**config.mk**
```make
export PLATFORM = asap7
export DESIGN_NAME = seg_scan_ctrl
export DESIGN_NICKNAME = d
export VERILOG_FILES = /design/src/rtl/seg_scan_ctrl.sv
export SDC_FILE = /design/constraint.sdc
export NUM_CORES = 1
export LEC_CHECK = 0
export BUFFER_PORTS_ARGS = -buffer_cell BUFx2_ASAP7_75t_R
export CELL_PAD_IN_SITES_DETAIL_PLACEMENT = 0
export CELL_PAD_IN_SITES_GLOBAL_PLACEMENT = 1
export CORE_UTILIZATION = 25
export CORNER = TC
export CTS_CLUSTER_SIZE = 28
export DETAILED_ROUTE_END_ITERATION = 7
export PLACE_DENSITY = 0.48
export SLEW_MARGIN = 20
export SYNTH_ARGS = -nofsm -noshare
export SYNTH_HDL_FRONTEND = slang
export SYNTH_SLANG_ARGS = --single-unit
```
**constraint.sdc**
```tcl
# times in ps, capacitances in fF
create_clock -name mclk -period 1380 [get_ports mclk]
set_input_delay 138 -clock mclk [delete_from_list [all_inputs] [get_ports mclk]]
set_output_delay 138 -clock mclk [all_outputs]
set_load 10 [all_outputs]
```
**src/rtl/seg_scan_ctrl.sv**
```systemverilog
// seg_scan_ctrl: scan scheduler for a 6-digit multiplexed seven-segment display.
// Shares one segment bus across six active-low digit enables. A shadow copy of
// the BCD data is reloaded only at frame wrap (or while idle), so a frame never
// mixes old and new digits.
//
//   state | meaning
//   ------+-----------------------------------------------------------
//   IDLE  | display off, prescaler held at 0, digit index parked at 0
//   SHOW  | current digit enabled, segments decoded from shadow
//   BLANK | all digits off between two digits (ghost suppression)
//
// All outputs are registered from next-state values, so dig_sel/seg move on
// the same edge as the state register.

module seg_scan_ctrl #(
    parameter int DIV         = 50000,
    parameter int SHOW_TICKS  = 4,
    parameter int BLANK_TICKS = 1,
    parameter int LZB         = 1
) (
    input  logic        mclk,
    input  logic        rst,
    input  logic        en,
    input  logic        upd_req,
    input  logic [23:0] bcd_in,
    output logic        upd_ack,
    output logic [5:0]  dig_sel,
    output logic [6:0]  seg,
    output logic [2:0]  dig_idx,
    output logic        frame_done
);

    localparam int CW     = (DIV > 1) ? $clog2(DIV) : 1;
    localparam int PH_MAX = (SHOW_TICKS > BLANK_TICKS) ? SHOW_TICKS : BLANK_TICKS;
    localparam int PW     = (PH_MAX > 1) ? $clog2(PH_MAX) : 1;

    localparam logic [CW-1:0] CNT_TC   = CW'(DIV - 1);
    localparam logic [PW-1:0] SHOW_LD  = PW'(SHOW_TICKS - 1);
    localparam logic [PW-1:0] BLANK_LD = PW'((BLANK_TICKS > 0) ? BLANK_TICKS - 1 : 0);

    typedef enum logic [1:0] {
        IDLE  = 2'd0,
        SHOW  = 2'd1,
        BLANK = 2'd2
    } state_t;

    state_t        state, state_d;
    logic [CW-1:0] cnt;
    logic          tick;
    logic [PW-1:0] phase, phase_d;
    logic [2:0]    idx_d;
    logic [23:0]   shadow, shadow_d;
    logic          ack_d, frame_d, advance;
    logic [5:0]    sel_d;
    logic [6:0]    seg_d;
    logic [3:0]    digit;

    function automatic logic [6:0] decode(input logic [3:0] d);
        logic [6:0] s;
        case (d)
            4'd0:    s = 7'h7E;
            4'd1:    s = 7'h30;
            4'd2:    s = 7'h6D;
            4'd3:    s = 7'h79;
            4'd4:    s = 7'h33;
            4'd5:    s = 7'h5B;
            4'd6:    s = 7'h5F;
            4'd7:    s = 7'h70;
            4'd8:    s = 7'h7F;
            4'd9:    s = 7'h7B;
            default: s = 7'h00;
        endcase
        return s;
    endfunction

    // True when digit idx and every digit above it are zero.
    function automatic logic lead_zero(input logic [23:0] d, input logic [2:0] idx);
        logic nz;
        nz = 1'b0;
        for (int k = 0; k < 6; k++) begin
            if (k >= int'(idx) && d[4*k +: 4] != 4'h0) nz = 1'b1;
        end
        return !nz;
    endfunction

    assign tick = (state != IDLE) && (cnt == CNT_TC);

    // Scan prescaler: free-runs while scanning, parked at 0 in IDLE.
    always_ff @(posedge mclk or negedge rst) begin
        if (!rst)               cnt <= '0;
        else if (state == IDLE) cnt <= '0;
        else if (tick)          cnt <= '0;
        else                    cnt <= cnt + CW'(1);
    end

    // Next-state, digit index and shadow-load decisions.
    always_comb begin
        state_d  = state;
        phase_d  = phase;
        idx_d    = dig_idx;
        shadow_d = shadow;
        ack_d    = 1'b0;
        frame_d  = 1'b0;
        advance  = 1'b0;

        unique case (state)
            IDLE: begin
                idx_d = 3'd0;
                // upd_ack guard stops a requester that is still dropping its
                // request from getting a second ack on the following cycle.
                if (upd_req && !upd_ack) begin
                    shadow_d = bcd_in;
                    ack_d    = 1'b1;
                end
                if (en) begin
                    state_d = SHOW;
                    phase_d = SHOW_LD;
                end
            end
            SHOW: begin
                if (tick) begin
                    if (phase == '0) begin
                        if (BLANK_TICKS > 0) begin
                            state_d = BLANK;
                            phase_d = BLANK_LD;
                        end else begin
                            advance = 1'b1;
                        end
                    end else begin
                        phase_d = phase - PW'(1);
                    end
                end
            end
            BLANK: begin
                if (tick) begin
                    if (phase == '0) advance = 1'b1;
                    else             phase_d = phase - PW'(1);
                end
            end
            default: state_d = IDLE;
        endcase

        if (advance) begin
            state_d = SHOW;
            phase_d = SHOW_LD;
            if (dig_idx == 3'd5) begin
                idx_d   = 3'd0;
                frame_d = 1'b1;
                if (upd_req) begin
                    shadow_d = bcd_in;
                    ack_d    = 1'b1;
                end
            end else begin
                idx_d = dig_idx + 3'd1;
            end
        end

        if (!en && state != IDLE) begin
            state_d  = IDLE;
            phase_d  = '0;
            idx_d    = 3'd0;
            shadow_d = shadow;
            ack_d    = 1'b0;
            frame_d  = 1'b0;
        end
    end

    // Display outputs derived from next state so they register with it; the
    // next shadow is used so reloaded data appears on digit 0 immediately.
    always_comb begin
        sel_d = 6'h3F;
        seg_d = 7'h00;
        digit = shadow_d[{idx_d, 2'b00} +: 4];
        if (state_d == SHOW) begin
            sel_d[idx_d] = 1'b0;
            if (LZB != 0 && idx_d != 3'd0 && lead_zero(shadow_d, idx_d)) seg_d = 7'h00;
            else                                                         seg_d = decode(digit);
        end
    end

    // State, shadow and registered outputs.
    always_ff @(posedge mclk or negedge rst) begin
        if (!rst) begin
            state      <= IDLE;
            phase      <= '0;
            dig_idx    <= 3'd0;
            shadow     <= 24'h0;
            upd_ack    <= 1'b0;
            frame_done <= 1'b0;
            dig_sel    <= 6'h3F;
            seg        <= 7'h00;
        end else begin
            state      <= state_d;
            phase      <= phase_d;
            dig_idx    <= idx_d;
            shadow     <= shadow_d;
            upd_ack    <= ack_d;
            frame_done <= frame_d;
            dig_sel    <= sel_d;
            seg        <= seg_d;
        end
    end

endmodule

```
==> flow_summary.yaml, run 1 <==
floorplanning:
  initial_core_util: 0.252
  io_pins: 46
  fp.dieW_um: 16.4
  core_area_sq_um: 206
  die-area_sq_um: 269
  rows: 53
  die_h_um: 16.4
routing:
  ant_nets: 0
  routed_via_density: 6.43
  drt_iter0_markers: 79
  post_drt_wl_per_cell_um: 2.05
  first_pass_iters: 4
  wl_m4_um: 69
  drt_wl_total_mm: 1.21
  vias: 3782
  wl_m2_um: 522
  drc_errors: 0
  top_layer: "M5"
  dr_wl_m3_um: 571
sta:
  tns_ps: 0
  drv_slew: 0
  fin_crit_ps: 656
  final-setup-viol-count: 0
  clock.fmax_mhz: 1520
  max_slew_margin: 0.419
  hold_viol: 0
  worst_pin_slew_ps: 186
  fin_crit_sh: 0.475
  timing.hold.ws_ps: 71.2
  rsz0062_at_grt: "false"
  fin_skew_ps: 4.59
clock_network:
  ctsLongestPathBuffers: 2
  h-tree-depth: 3
  root_buffer: "BUFx4"
  cts_tree: "built"
  cts_sinks: 62
  cts_setup_buffers: 0
  cts_buffers: 9
  clk_latency_ps: 63
  cts_resized: 0
  cts_hold_buf: 0
  clk_pin_slew_ps: 22
cells_and_area:
  nets: 505
  drive_gt1_frac: 0.284
  syn_to_final_growth_pct: 18.0
  fin_area_sq_um: 61.2
  diodes: 0
  final_util: 0.298
power_and_ir_drop:
  powerDensity_mw_per_mm2: 2190
  vdd_drop_max_mv: 0.475
  p_leak_nw: 40.0
  power_mw: 0.134
setup_path:
  critical_path.startpoint: "state[0]"
  critical_path_class: "reg -> reg"
  end_kind: "flop"
  crit_path_max_fanout: 24
  cp.arrival_ps: 700
  r2r_start: "state[0]"
  start_kind: "flop"
  cp.required_ps: 1424
place:
  placed_area_sq_um: 59.2
  gp_routability_congestion: 0.537
  numPortBuffers: 45
  hpwl_um: 894
outcome:
  outcome: "complete, no violations"
synth:
  synth_async_sr_flop_share: 1.00
  syn_area_per_cell_sq_um: 0.137
  syn_area_sq_um: 51.9
  yosysUniqueCellTypes: 36
  yosysSeqAreaShare: 0.453
  synth_seq_cells: 62
  yosys_warnings: 1
  synth_flop_cell: "DFFASRHQNx1"
  syn_inst: 380
global_routing:
  grt_pass1_vias: 3588
  grt_overflow: 0
  grt_max_degree: 39
  grt_first_pass_wirelength_mm: 1.87
  grt_usage: 0.0563
hold_path:
  hold_path.class: "reg -> reg"
  min_from: "cnt[3]"
run:
  maxCapViolCount: 0
==> metrics by stage <==
stage	cells	worst slack [ps]
6_report	588	724
3_3_place_gp	572	724
2_1_floorplan	441	846
4_1_cts	588	723
5_1_grt	588	696
3_5_place_dp	572	719
==> synth_stat cells, types with 5 or more instances <==
master,n,area share
AND2x2,15,0.025
AND3x1,19,0.032
AND4x1,5,0.0098
AO21x1,32,0.054
AO21x2,6,0.012
AO22x1,5,0.013
BUFx2,12,0.017
BUFx3,7,0.012
DFFASRHQNx1,62,0.45
INVx1,64,0.054
NAND2x1,26,0.044
OA211x2,27,0.061
OA21x2,13,0.026
OAI21x1,10,0.022
OR3x1,19,0.032
OR4x1,17,0.033
OR5x1,5,0.011
==> flip-flops by register name, indices dropped and copies added, names as in the netlist <==
signal      flops
shadow         24
cnt            16
seg             7
dig_sel         6
dig_idx         3
phase           2
state           2
frame_done      1
upd_ack         1
==> layout make-up <==
cell class	instances	area [sq um]
fill	1003	144
multi-input combinational	230	23.5
sequential	62	23.5
timing repair buffer	47	3.46
tap	106	3.09
inverter	65	2.86
tie	62	2.71
clock buffer	15	1.95
clock inverter	1	0.0729
==> metal layers <==
layer | up-vias | track usage
M1 | 1453 | -
M6 | 0 | 0
M7 | - | 0
M2 | 2146 | 0.128
M4 | 43 | 0.0189
M5 | 0 | 0.0199
M3 | 140 | 0.109
==> final timing paths <==
kind	slack, ps	end	cells past startpoint
min in group asynchronous	88	shadow[9]	1
worst max-delay path	724	seg[3]	10
worst max register to register	724	seg[3]	10
max in group asynchronous	1143	dig_sel[1]	2
worst min register to register	71	cnt[3]	2
worst min-delay path	71	cnt[3]	2
==> power breakdown <==
group          internal [mW]  switching, mW
combinational         0.0163         0.0226
clock                 0.0265         0.0195
sequential            0.0467        0.00234
total                 0.0895         0.0445
==> cell usage in the layout, fill, tap and decap left out, types with 15 or more instances in the layout <==
| cell type | n |
|---|---|
| INVx1 | 64 |
| DFFASRHQNx1 | 62 |
| TIEHIx1 | 62 |
| BUFx2 | 46 |
| AO21x1 | 32 |
| OA211x2 | 27 |
| NAND2x1 | 26 |
| AND3x1 | 19 |
| OR3x1 | 19 |
| OR4x1 | 17 |
| AND2x2 | 15 |
==> critical path, cell delays in order, from the launching register on <==
cell	delay (ps)
DFFASRHQNx1	96
NAND2x1	77
AND2x2	44
OR3x1	86
OAI21x1	93
AO21x2	54
AO22x1	28
AO221x1	35
AOI22x1	45
OR3x1	32
AND4x2	35
==> kinds of logic (layout without fill, tap and decap cells) <==
kind of cell / Yosys count / in the layout / synth area share
AND/OR/NAND/NOR: 119 / 119 / 0.215
buffers and inverters: 87 / 128 / 0.0922
flip-flops: 62 / 62 / 0.453
XOR/XNOR: 4 / 4 / 0.0124
AO/OA/AOI/OAI: 107 / 107 / 0.227
other: 1 / 62 / 0.000843
Note: power is estimated with default switching activity, not from simulation.
==> run 2, diff against run 1 <==
Clock period 1380 ps to 660 ps, I/O delays scaled along.
==> run 2 against run 1 <==
  * Final area up 0.17%
  * Sequential power up 110%
  * Non-clock buffer count up 4
  * Highest routed layer unchanged
  * Worst hold slack worse by 45 ps
  * Clock-buffer cell count is 1 lower
  * Clock power rose by 88%
  * Die area did not move
==> flow_summary.yaml, run 2 (synthesized netlist as in run 1, its figures left out) <==
outcome:
  outcome: "complete, no violations"
cells_and_area:
  stdcell_count: 592
  final_common_cell: "INVx1"
  top_register: "shadow"
  syn_to_final_growth_pct: 18.2
  diodes: 0
  nets: 509
  reg_top3: "shadow (24), cnt (16), seg (7)"
  drive_gt1_frac: 0.290
  final_cell_mix: "INVx1, DFFASRHQNx1, TIEHIx1"
  largest_register_ffs: 24
global_routing:
  grt_usage: 0.0582
  grt_pass1_vias: 3597
  grt_first_pass_wirelength_mm: 1.92
  grt_overflow: 0
  grt_max_degree: 46
setup_path:
  crit_path_max_fanout: 26
  cp.arrival_ps: 625
  crit_slowest_cell: "OR3x1"
  end_kind: "flop"
  cp.required_ps: 705
  crit_path_cell_trace: "OR4x1 -> OR4x1 -> OR3x1 -> OAI21x1 -> BUFx3 -> AO21x2 -> AO22x1 -> AO221x1 -> AOI22x1 -> NAND3x1 -> AND4x2"
  cpMostUsedCell: "OR4x1"
  r2r_slack_ps: 80
  ff2ff_path_depth: 11
  r2r_end: "seg[3]"
  critPathMaxStageDelay_ps: 93
  critical_path_class: "reg -> reg"
  start_kind: "flop"
  r2r_start: "cnt[0]"
hold_path:
  min_from: "bcd_in[3]"
  min_to: "shadow[3]"
  hold_path.class: "in -> reg"
  holdPathStages: 2
sta:
  final-setup-viol-count: 0
  tns_ps: 0
  rsz0062_at_grt: "false"
  drv_slew: 0
  hold_viol: 0
  fin_crit_sh: 0.878
  fin_crit_ps: 580
  worst_pin_slew_ps: 222
  fin_skew_ps: 4.20
  max_slew_margin: 0.307
  clock.fmax_mhz: 1730
clock_network:
  root_buffer: "BUFx4"
  cts_sinks: 62
  clk_pin_slew_ps: 21
  h-tree-depth: 3
  cts_tree: "built"
  cts_hold_buf: 0
  cts_buffers: 9
  cts_setup_buffers: 0
  clk_latency_ps: 63
  ctsLongestPathBuffers: 2
  cts_resized: 0
power_and_ir_drop:
  vdd_drop_max_mv: 1.17
  p_leak_nw: 40.1
  powerDensity_mw_per_mm2: 4430
floorplanning:
  rows: 53
  die_h_um: 16.4
  fp.dieW_um: 16.4
  io_pins: 46
  die-area_sq_um: 269
  initial_core_util: 0.252
  core_area_sq_um: 206
place:
  gp_routability_congestion: 0.520
  hpwl_um: 929
  numPortBuffers: 45
  placedCellCount: 576
routing:
  drt_iter0_markers: 88
  post_drt_wl_per_cell_um: 2.12
  routed_via_density: 6.38
  drt_wl_total_mm: 1.26
  ant_nets: 0
  drc_errors: 0
  first_pass_iters: 3
  vias: 3775
run:
  maxCapViolCount: 0
## run 2: cell types whose count changed in the layout (fill, tap and decap cells not counted)
cell and change:
BUFx2 +1, INVx4 +1, BUFx10 -2, BUFx3 +4
## run 2: worst max path at each step
stage,to,start,slack [ps]
2_1_floorplan,seg[3],cnt[0],162
3_3_place_gp,seg[3],cnt[0],87
3_5_place_dp,seg[3],cnt[0],85
4_1_cts,seg[3],cnt[0],83
5_1_grt,seg[3],cnt[0],60
6_report,seg[3],cnt[0],80
## run 2: where the power goes
part           total [mW]  switching [mW]  internal (mW)
Clock              0.0865          0.0414         0.0450
Combinational      0.0821          0.0476         0.0344
Sequential          0.103         0.00504         0.0977
Total               0.271          0.0941          0.177
## run 2: metrics by stage
stage	power (mW)	instance area (sq um)	utilization	setup slack (ps)	hold slack, ps
floorplan	0.174	54.5	-	162	39.3
global placement	0.188	59.5	0.290	87.2	71.3
detailed placement	0.188	59.5	0.290	84.7	71.5
CTS	0.275	61.3	0.298	82.7	22.9
global route	0.283	61.3	0.298	59.8	20.9
finish	0.271	61.3	0.298	80.3	26.1
## run 2: cell type report
type                            count  area [sq um]
Clock buffer                       14          1.62
Clock inverter                      2         0.160
Fill cell                        1003           144
Inverter                           65          2.86
Multi-Input combinational cell    230          23.5
Sequential cell                    62          23.5
Tap cell                          106          3.09
Tie cell                           62          2.71
Timing Repair Buffer               51          3.81
## run 2: critical path: cells and delay by family, from the launching register on
family                 cells  cell delay, ps
buffers and inverters      1              47
AO/OA/AOI/OAI              5             148
flip-flops                 1              77
AND/OR/NAND/NOR            5             282
## run 2: per-layer routing
layer,up-vias,global-route usage,routed length [um],part of all wire
M6,0,0,0,0
M1,1461,-,-,-
M3,154,0.115,612,0.49
M5,0,0.0192,42,0.033
M2,2128,0.132,520,0.41
M4,32,0.0185,81,0.064
M7,-,0,0,0
